### config.mk
export PLATFORM = ihp-sg13g2
export DESIGN_NAME = alu_seq_flat
export DESIGN_NICKNAME = d
export VERILOG_FILES = /design/src/rtl/alu_pkg.sv /design/src/rtl/alu_seq_if.sv /design/src/rtl/alu_mul_iter.sv /design/src/rtl/alu_seq.sv /design/src/flat_wrapper.sv
export SDC_FILE = /design/constraint.sdc
export NUM_CORES = 1
export LEC_CHECK = 0
export BUFFER_PORTS_ARGS = -buffer_cell sg13g2_buf_2
export CORE_MARGIN = 18
export CORE_UTILIZATION = 40
export DETAILED_ROUTE_END_ITERATION = 10
export MAX_ROUTING_LAYER = Metal4
export PLACE_DENSITY = 0.67
export SKIP_LAST_GASP = 1
export SLEW_MARGIN = 20
export SYNTH_ARGS = -nofsm -noshare
export SYNTH_HDL_FRONTEND = slang
export SYNTH_SLANG_ARGS = --single-unit
### constraint.sdc
create_clock -name clk -period 5.5 [get_ports clk]
set_input_delay 0.55 -clock clk [delete_from_list [all_inputs] [get_ports clk]]
set_output_delay 0.55 -clock clk [all_outputs]
set_load 0.01 [all_outputs]
### src/rtl/alu_pkg.sv
// Shared encodings for the sequential ALU: operation codes and controller states.
package alu_pkg;
  typedef enum logic [1:0] {
    OP_ADD  = 2'b00,
    OP_SUB  = 2'b01,
    OP_MUL  = 2'b10,
    OP_RSVD = 2'b11
  } op_e;

  typedef enum logic [1:0] {
    IDLE,
    ADDSUB,
    MUL,
    FIN
  } state_e;
endpackage

### src/rtl/alu_seq_if.sv
// Request/response bundle between the expression controller (master) and alu_seq (slave).
interface alu_seq_if #(parameter int WIDTH = 16);
  logic             start;
  logic [1:0]       op;
  logic [WIDTH-1:0] a;
  logic [WIDTH-1:0] b;
  logic             busy;
  logic             done;
  logic [WIDTH-1:0] result;
  logic             overflow;

  modport master (output start, op, a, b, input busy, done, result, overflow);
  modport slave  (input start, op, a, b, output busy, done, result, overflow);
endinterface

### src/rtl/alu_mul_iter.sv
// Unsigned shift-add multiplier: one multiplier bit per step, LSB first, WIDTH steps.
module alu_mul_iter #(
  parameter int WIDTH = 16
) (
  input  logic               clk,
  input  logic               rst,
  input  logic               i_load,
  input  logic               i_step,
  input  logic [WIDTH-1:0]   i_mcand,
  input  logic [WIDTH-1:0]   i_mplier,
  output logic [2*WIDTH-1:0] o_prod,
  output logic               o_finished
);
  localparam logic [WIDTH-1:0] ITERS = WIDTH'(WIDTH);

  logic [2*WIDTH-1:0] r_acc;
  logic [2*WIDTH-1:0] r_mcand;
  logic [WIDTH-1:0]   r_mplier;
  logic [WIDTH-1:0]   r_cnt;

  assign o_prod     = r_acc;
  assign o_finished = (r_cnt == ITERS);

  always_ff @(posedge clk or posedge rst) begin
    if (rst) begin
      r_acc    <= '0;
      r_mcand  <= '0;
      r_mplier <= '0;
      r_cnt    <= '0;
    end else if (i_load) begin
      r_acc    <= '0;
      r_mcand  <= {{WIDTH{1'b0}}, i_mcand};
      r_mplier <= i_mplier;
      r_cnt    <= '0;
    end else if (i_step && !o_finished) begin
      if (r_mplier[0]) r_acc <= r_acc + r_mcand;
      r_mcand  <= r_mcand << 1;
      r_mplier <= r_mplier >> 1;
      r_cnt    <= r_cnt + WIDTH'(1);
    end
  end
endmodule

### src/rtl/alu_seq.sv
// Sequential add/sub/signed-multiply ALU with done pulse and held overflow.
// Define ALU_SEQ_SAT_EN to saturate the result on overflow instead of wrapping.
module alu_seq
  import alu_pkg::*;
#(
  parameter int WIDTH = 16
) (
  input  logic       clk,
  input  logic       rst,
  alu_seq_if.slave   bus
);
  state_e             r_state, w_next;
  op_e                r_op;
  logic [WIDTH-1:0]   r_a, r_b;
  logic [WIDTH-1:0]   r_result;
  logic               r_ovf;

  logic               w_accept, w_load_res;
  logic [WIDTH-1:0]   w_mag_a, w_mag_b;
  logic [2*WIDTH-1:0] w_prod_mag, w_prod;
  logic               w_mul_fin, w_mul_neg, w_mul_ovf;
  logic [WIDTH-1:0]   w_b_inv, w_cin, w_sum;
  logic               w_as_ovf;
  logic [WIDTH-1:0]   w_fin_raw, w_fin_res;
  logic               w_fin_ovf, w_fin_neg;

  assign w_accept = (r_state == IDLE) && bus.start;

  // Magnitudes are unsigned WIDTH-bit, so the most-negative operand is exact.
  assign w_mag_a = bus.a[WIDTH-1] ? -bus.a : bus.a;
  assign w_mag_b = bus.b[WIDTH-1] ? -bus.b : bus.b;

  alu_mul_iter #(.WIDTH(WIDTH)) u_mul (
    .clk        (clk),
    .rst        (rst),
    .i_load     (w_accept && (op_e'(bus.op) == OP_MUL)),
    .i_step     (r_state == MUL),
    .i_mcand    (w_mag_a),
    .i_mplier   (w_mag_b),
    .o_prod     (w_prod_mag),
    .o_finished (w_mul_fin)
  );

  assign w_mul_neg = r_a[WIDTH-1] ^ r_b[WIDTH-1];
  assign w_prod    = w_mul_neg ? -w_prod_mag : w_prod_mag;
  assign w_mul_ovf = !((&w_prod[2*WIDTH-1:WIDTH-1]) || !(|w_prod[2*WIDTH-1:WIDTH-1]));

  // Subtract as a + ~b + 1; one overflow rule then covers both.
  assign w_b_inv  = (r_op == OP_SUB) ? ~r_b : r_b;
  assign w_cin    = WIDTH'(r_op == OP_SUB);
  assign w_sum    = r_a + w_b_inv + w_cin;
  assign w_as_ovf = (r_a[WIDTH-1] == w_b_inv[WIDTH-1]) && (w_sum[WIDTH-1] != r_a[WIDTH-1]);

  always_comb begin
    w_fin_raw = '0;
    w_fin_ovf = 1'b0;
    w_fin_neg = 1'b0;
    if (r_state == ADDSUB) begin
      w_fin_raw = w_sum;
      w_fin_ovf = w_as_ovf;
      w_fin_neg = r_a[WIDTH-1];
    end else if (r_state == MUL) begin
      w_fin_raw = w_prod[WIDTH-1:0];
      w_fin_ovf = w_mul_ovf;
      w_fin_neg = w_mul_neg;
    end
  end

`ifdef ALU_SEQ_SAT_EN
  assign w_fin_res = !w_fin_ovf ? w_fin_raw :
                     w_fin_neg  ? {1'b1, {(WIDTH-1){1'b0}}} : {1'b0, {(WIDTH-1){1'b1}}};
`else
  assign w_fin_res = w_fin_raw;
`endif

  always_comb begin
    w_next     = r_state;
    w_load_res = 1'b0;
    case (r_state)
      IDLE: if (bus.start) begin
        case (op_e'(bus.op))
          OP_ADD, OP_SUB: w_next = ADDSUB;
          OP_MUL:         w_next = MUL;
          default: begin
            w_next     = FIN;
            w_load_res = 1'b1;
          end
        endcase
      end
      ADDSUB: begin
        w_next     = FIN;
        w_load_res = 1'b1;
      end
      MUL: if (w_mul_fin) begin
        w_next     = FIN;
        w_load_res = 1'b1;
      end
      FIN:     w_next = IDLE;
      default: w_next = IDLE;
    endcase
  end

  always_ff @(posedge clk or posedge rst) begin
    if (rst) begin
      r_state  <= IDLE;
      r_op     <= OP_ADD;
      r_a      <= '0;
      r_b      <= '0;
      r_result <= '0;
      r_ovf    <= 1'b0;
    end else begin
      r_state <= w_next;
      if (w_accept) begin
        r_op <= op_e'(bus.op);
        r_a  <= bus.a;
        r_b  <= bus.b;
      end
      if (w_load_res) begin
        r_result <= w_fin_res;
        r_ovf    <= w_fin_ovf;
      end
    end
  end

  assign bus.busy     = (r_state == ADDSUB) || (r_state == MUL);
  assign bus.done     = (r_state == FIN);
  assign bus.result   = r_result;
  assign bus.overflow = r_ovf;
endmodule

### src/flat_wrapper.sv
// flat-port wrapper written by rule: the top's interface ports become plain ports
module alu_seq_flat import alu_pkg::*;
#(
  parameter int WIDTH = 16
)
  (clk, rst, bus_start, bus_op, bus_a, bus_b, bus_busy, bus_done, bus_result, bus_overflow);
  alu_seq_if #(.WIDTH(WIDTH)) bus_i ();
  input  logic clk;
  input  logic rst;
  input wire logic [$bits(bus_i.start)-1:0] bus_start;
  input wire logic [$bits(bus_i.op)-1:0] bus_op;
  input wire logic [$bits(bus_i.a)-1:0] bus_a;
  input wire logic [$bits(bus_i.b)-1:0] bus_b;
  output wire logic [$bits(bus_i.busy)-1:0] bus_busy;
  output wire logic [$bits(bus_i.done)-1:0] bus_done;
  output wire logic [$bits(bus_i.result)-1:0] bus_result;
  output wire logic [$bits(bus_i.overflow)-1:0] bus_overflow;
  assign bus_i.start = bus_start;
  assign bus_i.op = bus_op;
  assign bus_i.a = bus_a;
  assign bus_i.b = bus_b;
  assign bus_busy = bus_i.busy;
  assign bus_done = bus_i.done;
  assign bus_result = bus_i.result;
  assign bus_overflow = bus_i.overflow;
  alu_seq #(.WIDTH(WIDTH)) u_core (.clk(clk), .rst(rst), .bus(bus_i));
endmodule
==> impl_metrics.json, run 1 <==
{
  "netSwitchingPower_w": 0.002111,
  "total_grt_overflow": 0,
  "antenna_cells": 0,
  "critical-path-slowest-cell": "a221oi_1",
  "metal3_wirelength_um": 16420,
  "first_iter_violations": 749,
  "remaining_drc_errors": 0,
  "worst-path-max-fanout": 8,
  "maxSlewHeadroom": 0.7928,
  "power_frac_clock": 0.207,
  "ys_seq_elements": 149,
  "place.port_buffers": 55,
  "holdCritPathClass": "register to register",
  "tightest_pin_transition_ns": 0.5196,
  "timing.final.setup_violations": 0,
  "die_h_um": 251.2,
  "post_synth_inst_count": 1287,
  "hold_viol_final": 0,
  "crit_path_max_incr_delay_ns": 0.44,
  "wl_metal2_um": 18880,
  "clock_sink_count": 149,
  "grt_start_max_net_pins": 17,
  "post_cts_setup_buffers": 0,
  "pin_count": 56,
  "tap-cell-count": 0,
  "core_area_um2": 45420,
  "maxClockFrequency_mhz": 324.1,
  "postSynthAreaPerCell_um2": 14.39,
  "post_synth_instance_area_um2": 18520,
  "synth.yosys.warnings": 1,
  "cts-root-buf": "buf_8",
  "timing.final.crit_period_ns": 3.086,
  "ratio_of_cells_with_drive_above_1_in_the_final_layout": 0.08096,
  "power.switching_fraction": 0.3478,
  "filler_cells_inserted": 2734,
  "path_cells": "nor2b_2 > o21ai_1 > a221oi_1 > nand4_1 > nand4_1 > o21ai_1 > a21oi_2 > o21ai_1 > a221oi_1 > nand4_1 > nand3_1 > nand4_1 > or4_1 > nand4_1",
  "ctsHtreeMaxLevel": 5,
  "multi_input_gate_area_um2": 9905,
  "cts_tree": "done",
  "path_class": "register to register",
  "power_frac_seq": 0.406,
  "power.share.combinational": 0.387,
  "cp.arrival_ns": 3.34,
  "post-dp-hpwl_um": 28520,
  "numPlacedInstances": 1311,
  "post_cts_clock_slew_at_the_launch_and_capture_registers_of_the_worst_setup_and_hold_paths_ns": 0.03,
  "vias_per_cell": 6.662,
  "dr_wl_metal4_um": 1468,
  "grt.total_usage": 0.1077,
  "final.period_utilization": 0.5611,
  "cell_occurring_most_often_along_the_worst_timing_path": "nand4_1",
  "skew_pair_late_insertion_delay_ns": 0.37,
  "die_width_um": 251.2,
  "wl_per_cell_um": 26.82,
  "setup-tns-final_ns": 0,
  "floorplan.initialDensity": 0.4077,
  "totalPowerFinal_w": 0.006070,
  "report.final.slew_viol_count": 0,
  "setup_repair_after_global_routing_missed_its_margin": "false",
  "intPower_w": 0.003957,
  "cp-start-kind": "register",
  "total_leakage_power_nw": 1686,
  "design.final.nets": 1399,
  "powerDensity_nw_per_um2": 299.8,
  "std_cell_rows": 56,
  "share_of_synthesized_area_occupied_by_flip_flops_and_latches": 0.3943,
  "critical_path_cell_count": 14,
  "critical_path_required_ns": 5.75,
  "fin_skew_ns": 0.01111,
  "critPathBufInv": 0,
  "cts_resized": 0,
  "synthFlopType": "dfrbpq_1",
  "clk_path_buf_depth": 3,
  "route.final.wire_length_um": 36770,
  "cts.hold.buffers_added": 0,
  "detailedRoute.firstPassIterationCount": 5,
  "via_count": 9134,
  "violations": "max-fanout violations",
  "timing.reg2reg.worst_path_depth": 14,
  "antenna_violating_nets_post_route": 0,
  "maxCapViolations": 0,
  "cell_family_with_most_cp_delay": "simple AND/OR/NAND/NOR gates",
  "routability_congestion": 0.5470,
  "mappedNetlistNets": 1324,
  "synth.lib_cells_used.distinct": 35,
  "outcome": "finished with violations",
  "areaGrowthSynthToFinish_pct": 9.358,
  "antenna_violations_before_repair": 0,
  "floorplan.die_area_um2": 63080,
  "hold-path-cell-count": 2,
  "sequential_cell_area_um2": 7299,
  "drv_fanout": 1,
  "cp-end-kind": "register",
  "power.ir.vdd_worst_mv": 9.789,
  "first_global_vias": 8875,
  "grt_pass1_wl_um": 58800,
  "finalHoldWorstSlack_ns": 0.2804,
  "stdcell_count": 1371,
  "cts_buffers": 49
}
==> Yosys cell counts (21+ instances only) <==
cell type,count,area share
and2_1,26,0.013
a21oi_1,57,0.028
nor3_1,32,0.016
nand4_1,25,0.015
xnor2_1,96,0.075
inv_1,51,0.015
nand3_1,36,0.018
mux2_1,40,0.039
dfrbpq_1,149,0.39
nor2_1,84,0.033
nand2b_1,21,0.010
buf_1,110,0.043
a22oi_1,51,0.030
nand2_1,149,0.058
o21ai_1,168,0.082
xor2_1,42,0.033
nor2b_1,21,0.010
==> cell usage in the layout (no fill, tap or decap), drive strengths merged <==
master,count
nor2b,23
and2,26
nand3b,4
xor2,42
and3,7
and4,4
a221oi,15
nor2,84
mux2,40
inv,62
a21oi,58
nand2b,21
nand2,149
or2,17
xnor2,96
or4,7
nand3,36
buf,201
a21o,19
nor4,18
a22oi,51
o21ai,168
or3,15
dfrbpq,149
nand4,25
nor3,34
==> sequential cells by signal, summed over array words and instances (netlist names) <==
signal,count
u_core.bus.result,16
u_core.u_mul.o_prod,32
u_core.u_mul.r_mplier,16
u_core.r_a,16
u_core.r_state,2
u_core.r_op,2
u_core.bus.overflow,1
u_core.r_b,16
u_core.u_mul.r_mcand,32
u_core.u_mul.r_cnt,16
==> cells by family after synthesis <==
group                     share of synthesized area
muxes                                       0.03920
and+or+nand+nor                              0.2218
AOI/OAI and AO/OA                            0.1657
DFF                                          0.3943
buffers and inverters                       0.07086
xor gates and xnor gates                     0.1082
==> stage by stage <==
step                      utilization  setup slack, ns  area, um2
after floorplan                     -            2.203      18520
after global placement         0.4114            2.610      18680
after detailed placement       0.4114            2.455      18680
after CTS                      0.4458            2.466      20250
after global routing           0.4458            2.103      20250
final                          0.4458            2.414      20250
==> power by group through the flow <==
stage | sequential [W] | clock (W) | combinational, W
after CTS | 0.00246 | 0.00126 | 0.00234
after detailed placement | 0.00247 | 0 | 0.00233
after floorplan | 0.00224 | 0 | 0.00202
after global placement | 0.00246 | 0 | 0.00227
final | 0.00246 | 0.00126 | 0.00235
after global routing | 0.00252 | 0.00132 | 0.00262
==> layer usage <==
| layer | vias to the layer above | GRT usage | share of wire |
|---|---|---|---|
| Metal3 | 250 | 0.1225 | 0.45 |
| Metal4 | 0 | 0.0008964 | 0.040 |
| Metal5 | - | - | 0 |
| Metal1 | 4678 | - | - |
| Metal2 | 4206 | 0.1958 | 0.51 |
==> path summary, 6_finish.rpt <==
path / start / to / slack [ns]
worst max-delay path: u_core.r_op[0]$_DFFE_PP0P_ / u_core.bus.overflow$_DFFE_PP0P_ / 2.41
worst min-delay path: u_core.bus.result[3]$_DFFE_PP0P_ / u_core.bus.result[3]$_DFFE_PP0P_ / 0.28
worst max register to register: u_core.r_op[0]$_DFFE_PP0P_ / u_core.bus.overflow$_DFFE_PP0P_ / 2.41
worst min register to register: u_core.bus.result[3]$_DFFE_PP0P_ / u_core.bus.result[3]$_DFFE_PP0P_ / 0.28
max in group asynchronous: rst / u_core.r_a[7]$_DFFE_PP0P_ / 3.92
min in group asynchronous: rst / u_core.u_mul.o_prod[1]$_DFFE_PP0P_ / 0.55
==> worst reg2reg max path: cells and delay by family (launching register included) <==
family / cells / stage delay [ns]
AOI/OAI and AO/OA: 6 / 1.24
DFF: 1 / 0.20
and+or+nand+nor: 8 / 1.54
==> cell type report <==
cell class                 instances  share of cell area
clock buffer                      49             0.07428
clock inverter                    11            0.002957
inverter                          51             0.01371
multi-input combinational        959              0.4892
sequential                       149              0.3605
timing repair buffer             152             0.05941
Power figures use the tool's default switching activity.
==> inputs of run 2 (changes only) <==
--- a/config.mk
+++ b/config.mk
@@ -5,12 +5,13 @@
 export SDC_FILE = /design/constraint.sdc
 export NUM_CORES = 1
 export LEC_CHECK = 0
+export ABC_AREA = 1
 export BUFFER_PORTS_ARGS = -buffer_cell sg13g2_buf_2
 export CORE_MARGIN = 18
 export CORE_UTILIZATION = 40
 export DETAILED_ROUTE_END_ITERATION = 10
 export MAX_ROUTING_LAYER = Metal4
-export PLACE_DENSITY = 0.67
+export PLACE_DENSITY = 0.69
 export SKIP_LAST_GASP = 1
 export SLEW_MARGIN = 20
 export SYNTH_ARGS = -nofsm -noshare
==> constraint.sdc (replaced) <==
create_clock -name clk -period 2.5 [get_ports clk]
set_input_delay 0.25 -clock clk [delete_from_list [all_inputs] [get_ports clk]]
set_output_delay 0.25 -clock clk [all_outputs]
set_load 0.01 [all_outputs]
==> impl_metrics.json, run 2 <==
{
  "cp.arrival_ns": 3.18,
  "synthFlopType": "dfrbpq_1",
  "skew_pair_late_insertion_delay_ns": 0.37,
  "tap-cell-count": 0,
  "ratio_of_cells_with_drive_above_1_in_the_final_layout": 0.1172,
  "synth.lib_cells_used.distinct": 31,
  "maxClockFrequency_mhz": 338.4,
  "cts_buffers": 49,
  "fin_skew_ns": 0.01430,
  "post_synth_main_area_contributors": "dfrbpq_1 (43%), nand2_1 (12%), o21ai_1 (7.4%)",
  "first_iter_violations": 732,
  "final_area_um2": 21580,
  "vias_per_cell": 5.882,
  "hold_viol_final": 0,
  "critical-path-slowest-cell": "dfrbpq_2",
  "grt_pass1_wl_um": 64400,
  "cts-root-buf": "buf_8",
  "wl_per_cell_um": 23.39,
  "maxCapViolations": 0,
  "cts_tree": "done",
  "cp-start-kind": "register",
  "tightest_pin_transition_ns": 0.3510,
  "ys_seq_elements": 149,
  "routability_congestion": 0.6249,
  "combinational_family_with_the_most_area_after_synthesis": "simple AND/OR/NAND/NOR gates",
  "timing.final.crit_period_ns": 2.955,
  "filler_cells_inserted": 2433,
  "yosys-top-cells-count": "nand2_1 (283), inv_1 (187), dfrbpq_1 (149)",
  "synth_top_cell_by_area": "dfrbpq_1",
  "die_h_um": 242.3,
  "via_count": 10188,
  "holdCritPathClass": "input port to register",
  "total_leakage_power_nw": 1407,
  "route.final.wire_length_um": 40510,
  "floorplan.initialDensity": 0.4049,
  "total_grt_overflow": 0,
  "share_of_synthesized_area_occupied_by_flip_flops_and_latches": 0.4289,
  "final.period_utilization": 1.182,
  "core_area_um2": 42030,
  "dpl_worst_slack_ns": -0.2874,
  "crit_path_max_incr_delay_ns": 0.21,
  "finalWorstSetupSlack_ns": -0.4551,
  "ctsHtreeMaxLevel": 5,
  "numPlacedInstances": 1518,
  "stdcell_count": 1732,
  "report.final.slew_viol_count": 0,
  "remaining_drc_errors": 0,
  "post_synth_instance_area_um2": 17020,
  "detailedRoute.firstPassIterationCount": 5,
  "clk_path_buf_depth": 3,
  "clock_sink_count": 149,
  "floorplan.die_area_um2": 58700,
  "pin_count": 56,
  "cp-end-kind": "register",
  "drv_fanout": 1,
  "power.ir.vdd_worst_mv": 14.69,
  "grt_start_max_net_pins": 17,
  "die_width_um": 242.3,
  "post-route-util": 0.5133,
  "violations": "max-fanout violations, negative setup slack",
  "outcome": "finished with violations",
  "setup_repair_after_global_routing_missed_its_margin": "true",
  "antenna_cells": 0,
  "synth_xor_xnor_area_share": 0.04947,
  "mappedNetlistNets": 1352,
  "areaGrowthSynthToFinish_pct": 26.76,
  "post_cts_clock_slew_at_the_launch_and_capture_registers_of_the_worst_setup_and_hold_paths_ns": 0.03,
  "synth.yosys.warnings": 1,
  "synth_compound_area_frac": 0.1500,
  "cts.hold.buffers_added": 0,
  "maxSlewHeadroom": 0.8600,
  "timing.final.setup_violations": 17,
  "place.port_buffers": 55,
  "postSynthAreaPerCell_um2": 12.94,
  "final_cell_mix": "buf_1 (333), nand2_1 (245), inv_1 (194)",
  "yosys.cell_count.top_type": "nand2_1",
  "path_class": "register to register",
  "design.final.nets": 1760,
  "proportion_of_synthesized_area_in_mux_cells": 0.002132,
  "std_cell_rows": 54,
  "post-dp-hpwl_um": 28490,
  "layout_commonest_cell": "buf_1",
  "powerDensity_nw_per_um2": 625.9,
  "worst-path-max-fanout": 3,
  "post-synth-top-area-fraction": 0.4289,
  "critical_path_required_ns": 2.73,
  "first_global_vias": 10072,
  "antenna_violating_nets_post_route": 0,
  "post_synth_inst_count": 1315,
  "yosys.area_share.simple": 0.2856,
  "placed_cell_area_um2": 18630,
  "grt.total_usage": 0.1284,
  "antenna_violations_before_repair": 0
}
[run 2: what timing repair did]
action | CTS | global route
hold endpoints to repair | 0 | 0
endpoints found under the setup margin | 10 | 26
resized for setup | 22 | 47
pin swaps | 10 | 30
setup buffers | 193 | 54
[run 2: logic make-up after synthesis]
family | after synthesis
AND/OR/NAND/NOR | 594
AO/OA/AOI/OAI | 271
buffers and inverters | 241
flip-flops | 149
XOR/XNOR | 58
multiplexers | 2
[run 2: final cells by class]
| type | count | area [um2] | share of cell area |
|---|---|---|---|
| Multi-Input combinational cell | 925 | 8479 | 0.3930 |
| Inverter | 192 | 1076 | 0.04987 |
| Clock buffer | 49 | 1504 | 0.06972 |
| Sequential cell | 149 | 7305 | 0.3386 |
| Timing Repair Buffer | 406 | 3152 | 0.1461 |
| Clock inverter | 11 | 59.88 | 0.002775 |
[run 2: metal layers]
metal   wire (um)  GRT usage
Metal3      17270     0.1422
Metal5          0          -
Metal2      20620     0.2300
Metal4       2622   0.009170
[run 2: where the power goes]
group / internal, W / switching [W]
logic: 0.00232 / 0.00327
clock network: 0.00191 / 0.000852
registers: 0.00466 / 0.000490
[run 2: path summary, 6_finish.rpt]
kind	startpoint	end	slack [ns]	depth (start not counted)
max	u_core.u_mul.o_prod[1]$_DFFE_PP0P_	u_core.u_mul.o_prod[20]$_DFFE_PP0P_	-0.46	33
min	bus_start	u_core.r_op[1]$_DFFE_PP0P_	0.05	2
max reg2reg	u_core.u_mul.o_prod[1]$_DFFE_PP0P_	u_core.u_mul.o_prod[20]$_DFFE_PP0P_	-0.46	33
min reg2reg	u_core.bus.result[8]$_DFFE_PP0P_	u_core.bus.result[8]$_DFFE_PP0P_	0.29	2
max in group asynchronous	rst	u_core.u_mul.r_mplier[12]$_DFFE_PP0P_	1.58	5
min in group asynchronous	rst	u_core.u_mul.r_cnt[5]$_DFFE_PP0P_	0.19	2
[run 2: metrics by stage]
stage	hold WS [ns]	TNS (ns)	total power, W
finish	0.05273	-4.833	0.01350
floorplan	0.2686	-0.2235	0.008193
CTS	0.008077	-3.132	0.01317
detailed placement	0.2839	-1.441	0.009771
global route	0.008816	-10.40	0.01438
global placement	0.2815	-0.6986	0.009637
[run 2: worst max-delay path: cells and delay by family, from the launching register on]
kind            cells  cell delay, ns
buf+inv             9            0.61
compound gates      4            0.33
flops               1            0.21
simple gates       20            1.64
==> inputs of run 3 (changes only) <==
==> constraint.sdc (replaced) <==
create_clock -name clk -period 2.5 [get_ports clk]
set_input_delay 0.25 -clock clk [delete_from_list [all_inputs] [get_ports clk]]
set_output_delay 0.25 -clock clk [all_outputs]
set_load 0.1 [all_outputs]
==> impl_metrics.json, run 3 (synthesis gave the netlist of run 2 again) <==
{
  "grt_pass1_wl_um": 65540,
  "powerDensity_nw_per_um2": 655.1,
  "cts_buffers": 49,
  "tightest_pin_transition_ns": 0.3939,
  "critPathBufInv": 28,
  "post-route-util": 0.5242,
  "std_cell_rows": 54,
  "tap-cell-count": 0,
  "holdCritPathClass": "input port to register",
  "die_width_um": 242.3,
  "setup_repair_after_global_routing_missed_its_margin": "true",
  "finalWorstSetupSlack_ns": -0.4915,
  "route.final.wire_length_um": 42820,
  "timing.final.crit_period_ns": 2.991,
  "routability_congestion": 0.6388,
  "grt.total_usage": 0.1310,
  "metal3_wirelength_um": 17850,
  "critical_path_required_ns": 2.74,
  "remaining_drc_errors": 0,
  "cts.hold.buffers_added": 0,
  "floorplan.initialDensity": 0.4049,
  "post_cts_clock_slew_at_the_launch_and_capture_registers_of_the_worst_setup_and_hold_paths_ns": 0.03,
  "cts_tree": "done",
  "rrSetupSlack_ns": -0.49,
  "total_grt_overflow": 0,
  "dpl_worst_slack_ns": -0.3322,
  "violations": "max-fanout violations, negative setup slack",
  "power.ir.vdd_worst_mv": 18.12,
  "wl_metal2_um": 21430,
  "antenna_violations_before_repair": 0,
  "worst-path-max-fanout": 3,
  "hold_viol_final": 0,
  "totalPowerFinal_w": 0.01443,
  "maxCapViolations": 0,
  "core_area_um2": 42030,
  "maxClockFrequency_mhz": 334.3,
  "drv_fanout": 1,
  "cp-start-kind": "register",
  "path_class": "register to register",
  "maxSlewHeadroom": 0.8429,
  "post-dp-hpwl_um": 28790,
  "report.final.slew_viol_count": 0,
  "areaGrowthSynthToFinish_pct": 29.44,
  "skew_pair_late_insertion_delay_ns": 0.37,
  "clk_path_buf_depth": 3,
  "detailedRoute.firstPassIterationCount": 5,
  "dr_top_layer": "Metal4",
  "ratio_of_cells_with_drive_above_1_in_the_final_layout": 0.1258,
  "setup-tns-final_ns": -5.490,
  "cp.arrival_ns": 3.23,
  "vias_per_cell": 5.943,
  "pin_count": 56,
  "numPlacedInstances": 1517,
  "dr_wl_metal4_um": 3551,
  "cell_family_with_most_cp_delay": "buffers and inverters",
  "via_count": 10584,
  "antenna_violating_nets_post_route": 0,
  "first_iter_violations": 707,
  "wl_per_cell_um": 24.04,
  "crit_path_max_incr_delay_ns": 0.21,
  "cts-root-buf": "buf_8",
  "final.period_utilization": 1.197,
  "floorplan.die_area_um2": 58700,
  "ctsHtreeMaxLevel": 5,
  "design.final.nets": 1809,
  "filler_cells_inserted": 2368,
  "clock_sink_count": 149,
  "cell_occurring_most_often_along_the_worst_timing_path": "buf_1",
  "antenna_cells": 0,
  "fin_skew_ns": 0.01115,
  "final_cell_mix": "buf_1 (380), nand2_1 (231), inv_1 (193)",
  "cp-end-kind": "register",
  "stdcell_count": 1781,
  "first_global_vias": 10255,
  "outcome": "finished with violations",
  "grt_start_max_net_pins": 17,
  "timing.final.setup_violations": 21,
  "place.port_buffers": 55,
  "die_h_um": 242.3,
  "critical-path-slowest-cell": "dfrbpq_2",
  "layout_commonest_cell": "buf_1",
  "total_leakage_power_nw": 1392
}
==> run 3: cell types whose count changed in the layout (fill, tap and decap cells not counted), moves of 3 or more <==
cell	change
nor4_2	+3
buf_1	+47
nand2_1	-14
nor4_1	-3
nand2_2	+14
==> run 3: final cells by class <==
| class | instances | area, um2 | share of cell area |
|---|---|---|---|
| multi-input combinational | 925 | 8564 | 0.3887 |
| sequential | 149 | 7307 | 0.3316 |
| timing repair buffer | 455 | 3516 | 0.1596 |
| clock buffer | 49 | 1504 | 0.06827 |
| inverter | 192 | 1081 | 0.04908 |
| clock inverter | 11 | 59.88 | 0.002718 |
==> run 3: path summary, 6_finish.rpt <==
check                                              startpoint                                 end  cells after the start
setup reg to reg           u_core.u_mul.o_prod[1]$_DFFE_PP0P_  u_core.u_mul.o_prod[7]$_DFFE_PP0P_                     38
max in group asynchronous                                 rst    u_core.bus.result[9]$_DFFE_PP0P_                      5
setup / recovery           u_core.u_mul.o_prod[1]$_DFFE_PP0P_  u_core.u_mul.o_prod[7]$_DFFE_PP0P_                     38
hold reg to reg             u_core.bus.result[11]$_DFFE_PP0P_   u_core.bus.result[11]$_DFFE_PP0P_                      2
min in group asynchronous                                 rst          u_core.r_b[15]$_DFFE_PP0P_                      2
hold / removal                                      bus_start          u_core.r_op[1]$_DFFE_PP0P_                      2
==> run 3: what timing repair did <==
item,4_1_cts,5_1_grt
setup buffers,195,107
pin swaps,23,53
endpoints found under the setup margin,9,26
resized for setup,12,80
==> run 3: per-layer routing <==
metal,global-route usage,vias up
Metal1,-,5296
Metal2,0.2314,4766
Metal3,0.1440,522
Metal4,0.01416,0
Metal5,-,-
==> run 3: stage by stage <==
stage	cell area, um2	hold slack [ns]
floorplan	17020	0.2686
global placement	18610	0.2817
detailed placement	18610	0.2896
CTS	21630	0.03871
global route	22030	0.03498
finish	22030	0.05788
==> run 3: report_power, final <==
part           switching, W  total (W)  internal, W
sequential         0.000501    0.00516      0.00466
clock              0.000865    0.00277      0.00191
combinational       0.00397    0.00649      0.00253
total               0.00533     0.0144      0.00910
==> run 3: worst register-to-register path: cells and delay by family (launching register included) <==
family                 cells  stage delay (ns)
and+or+nand+nor            8             0.51
DFF                        1             0.21
AOI/OAI and AO/OA          2             0.12
buffers and inverters     28             2.03
